File: config.mk
export PLATFORM = asap7
export DESIGN_NAME = univ_shift_reg
export DESIGN_NICKNAME = d
export VERILOG_FILES = /design/src/rtl/univ_shift_reg.sv
export SDC_FILE = /design/constraint.sdc
export NUM_CORES = 1
export LEC_CHECK = 0
export BUFFER_PORTS_ARGS = -buffer_cell BUFx2_ASAP7_75t_R
export CAP_MARGIN = 40
export CORE_UTILIZATION = 54
export CORNER = TC
export DETAILED_ROUTE_END_ITERATION = 10
export PLACE_DENSITY = 0.81
export SYNTH_ARGS = -nofsm -noshare
export SYNTH_HDL_FRONTEND = slang
export SYNTH_SLANG_ARGS = --single-unit
File: constraint.sdc
# times in ps, capacitances in fF
create_clock -name clk -period 195 [get_ports clk]
set_input_delay 9.75 -clock clk [delete_from_list [all_inputs] [get_ports clk]]
set_output_delay 9.75 -clock clk [all_outputs]
set_load 2 [all_outputs]
File: src/rtl/univ_shift_reg.sv
// Universal shift register: shift/rotate/arith-shift/load/clear with serial out,
// shift counter and a one-cycle frame pulse every WIDTH shifts.
module univ_shift_reg #(
   parameter int WIDTH = 16,
   parameter int CW    = $clog2(WIDTH)
) (
   input  logic             clk,
   input  logic             rst,
   input  logic             en,
   input  logic [2:0]       mode,
   input  logic             sin,
   input  logic [WIDTH-1:0] load_data,
   output logic [WIDTH-1:0] out,
   output logic             sout,
   output logic [CW-1:0]    cnt,
   output logic             frame_done
);

   typedef enum logic [2:0] {
      M_HOLD  = 3'd0,
      M_SHL   = 3'd1,
      M_SHR   = 3'd2,
      M_ROL   = 3'd3,
      M_ROR   = 3'd4,
      M_ASR   = 3'd5,
      M_LOAD  = 3'd6,
      M_CLEAR = 3'd7
   } mode_e;

   localparam logic [CW-1:0] CNT_LAST = CW'(WIDTH - 1);

   logic [WIDTH-1:0] out_q, out_d;
   logic             sout_q, sout_d;
   logic [CW-1:0]    cnt_q, cnt_d;
   logic             fd_q, fd_d;
   logic             shift_op;

   always_comb begin
      out_d    = out_q;
      sout_d   = sout_q;
      cnt_d    = cnt_q;
      fd_d     = 1'b0;
      shift_op = 1'b0;
      if (en) begin
         case (mode_e'(mode))
            M_SHL: begin
               out_d    = {out_q[WIDTH-2:0], sin};
               sout_d   = out_q[WIDTH-1];
               shift_op = 1'b1;
            end
            M_SHR: begin
               out_d    = {sin, out_q[WIDTH-1:1]};
               sout_d   = out_q[0];
               shift_op = 1'b1;
            end
            M_ROL: begin
               out_d    = {out_q[WIDTH-2:0], out_q[WIDTH-1]};
               sout_d   = out_q[WIDTH-1];
               shift_op = 1'b1;
            end
            M_ROR: begin
               out_d    = {out_q[0], out_q[WIDTH-1:1]};
               sout_d   = out_q[0];
               shift_op = 1'b1;
            end
            M_ASR: begin
               out_d    = {out_q[WIDTH-1], out_q[WIDTH-1:1]};
               sout_d   = out_q[0];
               shift_op = 1'b1;
            end
            M_LOAD: begin
               out_d = load_data;
               cnt_d = '0;
            end
            M_CLEAR: begin
               out_d  = '0;
               sout_d = 1'b0;
               cnt_d  = '0;
            end
            default: ;
         endcase
         // Frame boundary: the WIDTH-th shift wraps the counter and fires the pulse.
         if (shift_op) begin
            if (cnt_q == CNT_LAST) begin
               cnt_d = '0;
               fd_d  = 1'b1;
            end else begin
               cnt_d = cnt_q + CW'(1);
            end
         end
      end
   end

   always_ff @(posedge clk or posedge rst) begin
      if (rst) begin
         out_q  <= '0;
         sout_q <= 1'b0;
         cnt_q  <= '0;
         fd_q   <= 1'b0;
      end else begin
         out_q  <= out_d;
         sout_q <= sout_d;
         cnt_q  <= cnt_d;
         fd_q   <= fd_d;
      end
   end

   assign out        = out_q;
   assign sout       = sout_q;
   assign cnt        = cnt_q;
   assign frame_done = fd_q;

endmodule

==> key figures, run 1 <==
CTS
  – Clock sink count: 22
  – Root buffer selected by CTS: BUFx2
  – CTS buffer count: 3
  – Worst-Skew Late Latency: 49 ps
  – CTS tree: built
  – H-tree level count: 1
  – Clock-pin slew on the worst setup and hold paths: 41 ps
  – Clk buf depth: 2

Routing
  – Max layer used: M5
  – DR WL M4: 58 microns
  – Via count: 2046
  – Residual DRC count: 0
  – Wl on M2: 185 microns
  – Final wirelength: 545 microns
  – Via density: 6.37
  – Initial drt markers: 71
  – Drt pass-1 iters: 4
  – M3 wire len: 274 microns
  – Routed length per instance: 1.70 microns
  – Antenna violation net count after detailed routing: 0

Layout
  – Area grow syn2layout: 36.1%
  – Total inserted antenna cells: 0
  – Share of cells above drive strength 1: 43.2%
  – Filler cell count: 231
  – Nets: 297
  – Cell area after layout: 32.3 sq um

Timing
  – RSZ-0062 raised after global routing: false
  – Max_slew headroom: 69.3%
  – Max Clk Rate: 5.29 GHz
  – Tmin final: 189 ps
  – Final WS setup: 5.90 ps
  – Tcrit/Tclk final: 97.0%
  – Setup TNS: 0 ps
  – Pins over their slew limit: 0
  – WHS: 11.0 ps
  – Final Skew: 4.28 ps
  – Setup violations, final: 0
  – Final Hold Fails: 0
  – Slew @ Worst Pin: 98.2 ps

Worst setup path
  – CP max stage cell: DFFASRHQNx1
  – Setup crit end kind: output port
  – CP Launch Type: register
  – Worst Path Buf+Inv: 3
  – List of cells traversed by the critical path: BUFx3, INVx1, BUFx2
  – Slowest Stage Delay on Critical Path: 73 ps
  – Cell family with most CP delay: flip-flops
  – Worst path arrival time: 179 ps
  – CP required: 185 ps
  – CP Class: reg -> out
  – CP max FO: 3
  – Reg2Reg Setup Slack: 8 ps

Worst hold path
  – Hold Path Class: in -> reg

Synthesis
  – Post-synthesis compound-gate area fraction: 43.3%
  – Post-synthesis simple-gate area fraction: 8.73%
  – Post-synthesis adder-cell area fraction: 0%
  – Netlist cell types: 28
  – Commonest cells in the netlist: 24 x INVx1, 22 x DFFASRHQNx1, 20 x AO21x1, 18 x OAI21x1, 15 x AOI22x1
  – Cell Area, Synth: 23.7 sq um
  – Top FF cell, synth: DFFASRHQNx1
  – Avg Inst Size Synth: 0.144 sq um
  – Most frequent cell after synthesis: INVx1
  – Post-Syn Instances: 165
  – Seq cells post-synth: 22
  – Synth area leader: DFFASRHQNx1
  – Yosys Warn Count: 1
  – Xor/xnor cell area share of the yosys netlist: 0.676%
  – Ys async rst share: 100%
  – Yosys top cell area share: 35.2%
  – Seq/Total Area, Yosys: 35.2%
  – Top cells by area, synth: DFFASRHQNx1 35%, AOI221x1 12%, AOI22x1 9.2%
  – Largest family of logic cells by synthesized area: compound AO/OA/AOI/OAI gates

Global route
  – GR Overflow Total: 0
  – First-pass GRT wire length: 887 microns
  – Total GRT Usage: 8.96%
  – Number of global-route vias before repair: 1910
  – Largest net degree at the start of global routing: 23

Floorplanning
  – Die height: 8.63 microns
  – # IOs: 45
  – Die ar.: 74.4 sq um
  – Width of the chip: 8.63 microns
  – Core area: 42.7 sq um
  – Initial Util: 55.6%
  – # rows: 24

Placement
  – Area after DPL: 29.1 sq um
  – IO buf count: 44
  – Worst slack, placed: 6.04 ps
  – DP HPWL: 368 microns
  – RePlAce Congestion: 0.487

Run
  – Max-Cap Viols: 0

Power
  – Pwr Total: 0.000430 W
  – Power Density: 13300 nW/um^2
  – VDD IR max: 3.06 mV
  – Static leakage: 21.3 nW

Status
  – Outcome: complete, no violations
tightest hold or removal path: stages:
cell	delay (ps)
BUFx2	13
BUFx2	19
NAND2x1	8
AO21x1	17
AND3x1	15
layer usage:
metal / vias up / global-route usage [%]
M4: 33 / 2.45
M6: 0 / 0
M3: 134 / 19.0
M7: - / 0
M1: 784 / -
M5: 0 / 2.96
M2: 1095 / 19.0
flip-flops by register name, indices dropped and copies added (netlist names):
register    cells
frame_done      1
out            16
sout            1
cnt             4
what timing repair did:
action | in CTS | in global routing
gates resized for setup | 0 | 2
setup buffers | 0 | 4
endpoints found under the hold margin | 39 | 0
hold buffers | 33 | 0
endpoints found under the setup margin | 0 | 3
layout make-up:
cell class                 instances  area (sq um)  area share [%]
multi-input combinational        102          12.5            38.7
sequential                        22          8.34            25.8
timing repair buffer              96          7.46            23.1
tap                               48          1.40            4.34
inverter                          27          1.22            3.79
tie                               22         0.962            2.98
clock buffer                       4         0.394            1.22
metrics by stage:
step	instances	utilization, %
after floorplan	186	-
after global placement	280	68.1
after CTS	317	74.6
final	321	75.6
after global routing	321	75.6
after detailed placement	280	68.1
cell families after synthesis:
logic type      count (synthesis)
compound gates                 79
buf+inv                        40
flops                          22
simple gates                   22
xor+xnor                        1
other cells                     1
path summary, 6_finish.rpt:
path,cells past startpoint,to,start
max,3,out[12],out[12]
max in group asynchronous,5,out[5],rst
max reg2reg,5,out[0],out[15]
min reg2reg,1,cnt[2],cnt[2]
min,5,sout,en
min in group asynchronous,5,cnt[3],rst
placed cells by master (no fill, tap or decap):
cell type and instances:
AND2x2 2, OR3x1 2, OAI21x1 18, INVx1 24
AOI211x1 1, BUFx8 1, OR2x2 1, TIEHIx1 22
AO21x1 20, BUFx3 17, OAI22x1 1, NOR2x2 1
XNOR2x2 1, AND3x1 6, NAND2x1 6, INVx2 3
OA21x2 6, BUFx6f 3, AOI22x1 15, AOI221x1 14
AND4x1 2, NAND2x2 1, NOR2x1 1, OA211x2 1
DFFASRHQNx1 22, AO21x2 2, AOI21x1 1, BUFx2 79
report_power, final:
group	internal [W]	total (W)	switching, W	leakage (nW)
Combinational	0.0000896	0.000185	0.0000952	17.0
Clock	0.0000331	0.0000760	0.0000428	0.443
Sequential	0.000141	0.000170	0.0000288	3.87
(Power assumes the default switching activity.)
==> run 2: changes to the inputs <==
- RECOVER_POWER: unset -> 100
==> run 2 against run 1 <==
Net effect: final area shrank 0.14%; die area is the same; sequential share of layout area is essentially flat; non-clock buffer count is the same; power shrank 0.32%; largest cell class unchanged; largest power group unchanged.
==> key figures, run 2 (synthesized netlist as in run 1, its figures left out) <==
Timing
  – Max_slew headroom: 69.5% (+0.20 points)
  – Tcrit/Tclk final: 97.0% (about the same)
  – Setup violations, final: 0 (unchanged)
  – Final Skew: 4.81 ps (+0.526 ps)
  – Setup TNS: 0 ps (unchanged)
  – Slew @ Worst Pin: 97.5 ps (-0.631 ps)
  – Pins over their slew limit: 0 (unchanged)
  – Tmin final: 189 ps (+0.0236 ps)
  – Max Clk Rate: 5.29 GHz (about the same)
  – Final Hold Fails: 0 (unchanged)
  – RSZ-0062 raised after global routing: false

Worst setup path
  – Worst Path Buf+Inv: 3 (unchanged)
  – Number of stages on the worst setup path: 3 (unchanged)
  – Setup crit end kind: output port
  – Slowest Stage Delay on Critical Path: 73 ps (about the same)
  – Critical path origin: out[12]
  – Reg2Reg Setup Slack: 7 ps (about the same)
  – List of cells traversed by the critical path: BUFx3, INVx1, BUFx2
  – CP max stage cell: DFFASRHQNx1
  – Cell family with most CP delay: flip-flops
  – Crit path capture: out[12]
  – CP required: 185 ps (about the same)
  – CP Class: reg -> out
  – CP Launch Type: register
  – Cells on worst reg2reg path: 5 (unchanged)
  – RR Startpoint: out[15]
  – RR Endpoint: out[0]
  – Worst path arrival time: 179 ps (about the same)
  – CP max FO: 3 (unchanged)

Run
  – Max-Cap Viols: 0 (unchanged)

Global route
  – Total GRT Usage: 8.96% (unchanged)
  – First-pass GRT wire length: 887 microns (unchanged)
  – Number of global-route vias before repair: 1910 (unchanged)
  – GR Overflow Total: 0 (unchanged)
  – Largest net degree at the start of global routing: 23 (unchanged)

Floorplanning
  – Initial Util: 55.6% (unchanged)
  – # rows: 24 (unchanged)
  – Width of the chip: 8.63 microns (unchanged)
  – # IOs: 45 (unchanged)
  – Die height: 8.63 microns (unchanged)
  – Die ar.: 74.4 sq um (unchanged)
  – Core area: 42.7 sq um (unchanged)

Layout
  – Non-filler cells, final: 321 (unchanged)
  – Nets: 297 (unchanged)
  – Final Util: 75.5% (-0.10 points)
  – Share of cells above drive strength 1: 43.2% (unchanged)
  – Reg area: 8.34 sq um (unchanged)
  – Most frequent cells in the layout: 82 x BUFx2, 24 x INVx1, 22 x DFFASRHQNx1, 22 x TIEHIx1, 20 x AO21x1
  – Multi-input gate area: 12.5 sq um (unchanged)
  – Area grow syn2layout: 35.9%
  – Filler cell count: 232 (+0.43%)
  – Total inserted antenna cells: 0 (unchanged)
  – Most common cell after layout, fill and taps aside: BUFx2
  – Number of flip-flops in the largest register: 16 (unchanged)

CTS
  – CTS tree: built
  – CTS buffer count: 3 (unchanged)
  – Clock-pin slew on the worst setup and hold paths: 41 ps (about the same)
  – Clock sink count: 22 (unchanged)
  – Clk buf depth: 2 (unchanged)
  – Root buffer selected by CTS: BUFx2
  – H-tree level count: 1 (unchanged)
  – Worst-Skew Late Latency: 49 ps (about the same)

Power
  – Static leakage: 21.2 nW (-0.49%)
  – Power Density: 13300 nW/um^2 (-0.18%)
  – VDD IR max: 3.03 mV (-1.0%)

Worst hold path
  – Hold Path Class: in -> reg

Routing
  – Initial drt markers: 47 (-34%)
  – M3 wire len: 277 microns (+1.1%)
  – Residual DRC count: 0 (unchanged)
  – Drt pass-1 iters: 4 (unchanged)
  – Via count: 2030 (-0.78%)
  – Routed length per instance: 1.70 microns (unchanged)
  – Wl on M2: 187 microns (+1.1%)
  – Via density: 6.32 (-0.78%)
  – Antenna violation net count after detailed routing: 0 (unchanged)
  – DR WL M4: 55 microns (-5.2%)
  – Final wirelength: 545 microns (unchanged)

Status
  – Outcome: complete, no violations

Placement
  – IO buf count: 44 (unchanged)
  – Inst Count DP: 280 (unchanged)
  – RePlAce Congestion: 0.487 (unchanged)
  – DP HPWL: 368 microns (unchanged)
-- run 2: cell types whose count changed in the layout (fill, tap and decap cells not counted) --
cell / delta
BUFx3: -3
BUFx2: +3
-- run 2: routing by layer --
layer  track usage, %  share of wire, %
M2               19.0                34
M6                  0                 0
M4               2.45                10
M5               2.96               4.6
M3               19.0                51
M7                  0                 0
-- run 2: report_power, final --
part	internal, W	leakage, nW	total [W]	switching (W)
Clock	0.0000331	0.443	0.0000756	0.0000425
Sequential	0.000141	3.87	0.000170	0.0000288
Combinational	0.0000887	16.9	0.000184	0.0000952
-- run 2: worst min path at each step --
stage | from | endpoint | cells past startpoint
after CTS | en | sout | 5
after global placement | load_data[14] | out[14] | 3
final | en | sout | 5
after floorplan | load_data[13] | out[13] | 2
after detailed placement | load_data[11] | out[11] | 3
after global routing | load_data[0] | out[0] | 5
-- run 2: cell type report --
class | count | share of cell area, %
Multi-Input combinational cell | 102 | 38.8
Sequential cell | 22 | 25.9
Timing Repair Buffer | 96 | 23.0
Tap cell | 48 | 4.34
Inverter | 27 | 3.80
Tie cell | 22 | 2.99
Clock buffer | 4 | 1.22
-- run 2: what timing repair did --
item,CTS,global route
resized for setup,0,2
hold endpoints to repair,39,0
setup endpoints to repair,0,3
setup buffers,0,4
hold buffers,33,0
-- run 2: tightest hold or removal path, delay by kind of cell --
kind	cells	cell delay, ps
simple gates	2	23
buf+inv	2	32
compound gates	1	17
-- run 2: metrics by stage --
step | hold WS (ps) | total power [W] | setup WS, ps | cell area (sq um)
after floorplan | 21.9 | 0.000289 | 18.1 | 24.6
after global placement | 40.1 | 0.000335 | 7.96 | 29.1
after detailed placement | 40.9 | 0.000337 | 6.04 | 29.1
after CTS | 10.4 | 0.000421 | 1.46 | 31.9
after global routing | 12.7 | 0.000442 | 1.18 | 32.2
final | 11.0 | 0.000429 | 5.87 | 32.2
==> run 3: changes to the inputs <==
- PLACE_DENSITY: 0.81 -> 0.85
==> run 3 against run 2 <==
Net effect: register-to-register slack improved by 6 ps; core utilization decreased by 0.14 points; power decreased by 1.3%; first-iteration DRC count decreased by 23%; worst setup slack improved by 2.0 ps; global-route usage decreased by 0.27 points; largest power group unchanged.
==> key figures, run 3 (synthesized netlist as in run 1, its figures left out) <==
Worst setup path
  – List of cells traversed by the critical path: INVx1, BUFx2
  – Reg2Reg Setup Slack: 13 ps (+6 ps)
  – CP Class: reg -> out
  – RR Endpoint: out[1]
  – Cells on worst reg2reg path: 4 (-1)
  – CP Launch Type: register
  – CP required: 185 ps (about the same)
  – CP max stage cell: DFFASRHQNx1
  – Worst Path Buf+Inv: 2 (-1)
  – CP max FO: 3 (unchanged)
  – Setup crit end kind: output port
  – Cell family with most CP delay: flip-flops
  – Worst path arrival time: 177 ps (-2 ps)
  – Slowest Stage Delay on Critical Path: 79 ps (+6 ps)
  – RR Startpoint: out[0]

Timing
  – Max_slew headroom: 70.3% (+0.79 points)
  – Slew @ Worst Pin: 95.0 ps (-2.52 ps)
  – Tcrit/Tclk final: 96.0% (-1.0 points)
  – Max Clk Rate: 5.34 GHz (+1.1%)
  – Setup violations, final: 0 (unchanged)
  – Final Skew: 4.36 ps (-0.449 ps)
  – Tmin final: 187 ps (-1.97 ps)
  – Pins over their slew limit: 0 (unchanged)
  – Final Hold Fails: 0 (unchanged)
  – Setup TNS: 0 ps (unchanged)
  – RSZ-0062 raised after global routing: false

Floorplanning
  – Core area: 42.7 sq um (unchanged)
  – Initial Util: 55.6% (unchanged)
  – # rows: 24 (unchanged)
  – Die ar.: 74.4 sq um (unchanged)
  – Die height: 8.63 microns (unchanged)
  – Width of the chip: 8.63 microns (unchanged)
  – # IOs: 45 (unchanged)

CTS
  – CTS-repair resized insts: 0 (unchanged)
  – H-tree level count: 1 (unchanged)
  – CTS tree: built
  – CTS buffer count: 3 (unchanged)
  – Root buffer selected by CTS: BUFx2
  – Worst-Skew Late Latency: 48 ps (-2 ps)
  – Clock-pin slew on the worst setup and hold paths: 38 ps (-3 ps)
  – Clock sink count: 22 (unchanged)
  – Clk buf depth: 2 (unchanged)

Layout
  – Non-filler cells, final: 318 (-0.93%)
  – Total inserted antenna cells: 0 (unchanged)
  – Most frequent cells in the layout: 80 x BUFx2, 24 x INVx1, 22 x DFFASRHQNx1, 22 x TIEHIx1, 20 x AO21x1
  – Filler cell count: 219 (-5.6%)
  – Multi-input gate area: 12.5 sq um (unchanged)
  – Reg area: 8.34 sq um (unchanged)
  – Most common cell after layout, fill and taps aside: BUFx2
  – Number of flip-flops in the largest register: 16 (unchanged)
  – Share of cells above drive strength 1: 42.6% (-0.63 points)
  – Nets: 294 (-1.0%)
  – Area grow syn2layout: 35.6%

Global route
  – GR Overflow Total: 0 (unchanged)
  – First-pass GRT wire length: 856 microns (-3.5%)
  – Number of global-route vias before repair: 1896 (-0.73%)
  – Total GRT Usage: 8.69% (-0.27 points)
  – Largest net degree at the start of global routing: 23 (unchanged)

Worst hold path
  – Worst hold endpoint: out[0]
  – Hold Crit Depth: 4 (-1)
  – Hold path startpoint: mode[1]
  – Hold Path Class: in -> reg

Power
  – Net Sw Frac: 38.5% (-0.26 points)
  – Flop pwr share: 40.4% (+0.9 points)
  – Comb power frac: 42.3% (-0.6 points)
  – Static leakage: 21.3 nW (+0.55%)
  – Power Density: 13200 nW/um^2 (-1.1%)
  – Pwr Total: 0.000423 W (-1.3%)
  – VDD IR max: 3.62 mV (+19%)
  – Clock network power share: 17.3% (-0.3 points)
  – Internal power: 0.000260 W (-0.91%)
  – Sw power: 0.000163 W (-2.0%)

Placement
  – RePlAce Congestion: 0.502 (+3.1%)
  – Inst Count DP: 280 (unchanged)
  – DP HPWL: 365 microns (-0.87%)
  – IO buf count: 44 (unchanged)

Routing
  – Via count: 2008 (-1.1%)
  – Residual DRC count: 0 (unchanged)
  – Via density: 6.31 (-0.15%)
  – DR WL M4: 59 microns (+7.3%)
  – M3 wire len: 264 microns (-4.7%)
  – Drt pass-1 iters: 3 (-1)
  – Routed length per instance: 1.64 microns (-3.3%)
  – Final wirelength: 522 microns (-4.2%)
  – Initial drt markers: 36 (-23%)
  – Antenna violation net count after detailed routing: 0 (unchanged)
  – Wl on M2: 178 microns (-4.8%)

Run
  – Max-Cap Viols: 0 (unchanged)

Status
  – Outcome: complete, no violations
-- run 3: cell count changes in the layout (fill, tap and decap cells not counted), sizes merged --
cell / delta
BUF: -3
-- run 3: power groups by stage --
stage	Clock, W	Combinational (W)	Sequential (W)
after CTS	0.0000740	0.000172	0.000172
final	0.0000733	0.000179	0.000171
after global placement	0	0.000161	0.000175
after global routing	0.0000776	0.000188	0.000172
after floorplan	0	0.000118	0.000171
after detailed placement	0	0.000162	0.000175
-- run 3: worst reg2reg max path, stage by stage (launching register included) --
cell	delay, ps
DFFASRHQNx1	79
BUFx2	31
OAI21x1	14
AOI221x1	20
AOI22x1	20
-- run 3: worst max-delay path by stage --
stage            start  depth (start not counted)       to
2_1_floorplan   cnt[0]                          4   cnt[3]
3_3_place_gp   mode[1]                          6   out[6]
3_5_place_dp   mode[1]                          6  out[10]
4_1_cts         cnt[0]                          3   cnt[0]
5_1_grt         cnt[0]                          3   cnt[0]
6_report        out[1]                          2   out[1]
-- run 3: repair_timing --
| item | in CTS | in global routing |
|---|---|---|
| hold endpoints to repair | 39 | 1 |
| hold buffers | 29 | 1 |
| setup endpoints to repair | 0 | 2 |
| setup buffers | 0 | 4 |
-- run 3: area by class of cell --
class / count / area share, %
clock buffer: 4 / 1.22
inverter: 27 / 3.81
multi-input combinational: 102 / 38.8
sequential: 22 / 25.9
tap: 48 / 4.35
tie: 22 / 2.99
timing repair buffer: 93 / 22.9
-- run 3: metal layers --
metal | vias up | part of all wire, % | GRT usage, %
M1 | 778 | - | -
M2 | 1070 | 34 | 19.2
M3 | 138 | 51 | 17.7
M4 | 22 | 11 | 2.78
M5 | 0 | 3.6 | 2.57
M6 | 0 | 0 | 0
M7 | - | 0 | 0
-- run 3: through the flow --
step	setup slack [ps]	util [%]	hold slack, ps	instance area (sq um)
after global routing	2.33	75.4	0.672	32.2
after global placement	12.8	68.6	40.5	29.3
after CTS	0.233	74.5	0.0140	31.8
after floorplan	18.1	-	21.9	24.6
after detailed placement	11.7	68.6	40.6	29.3
final	7.84	75.4	1.30	32.2
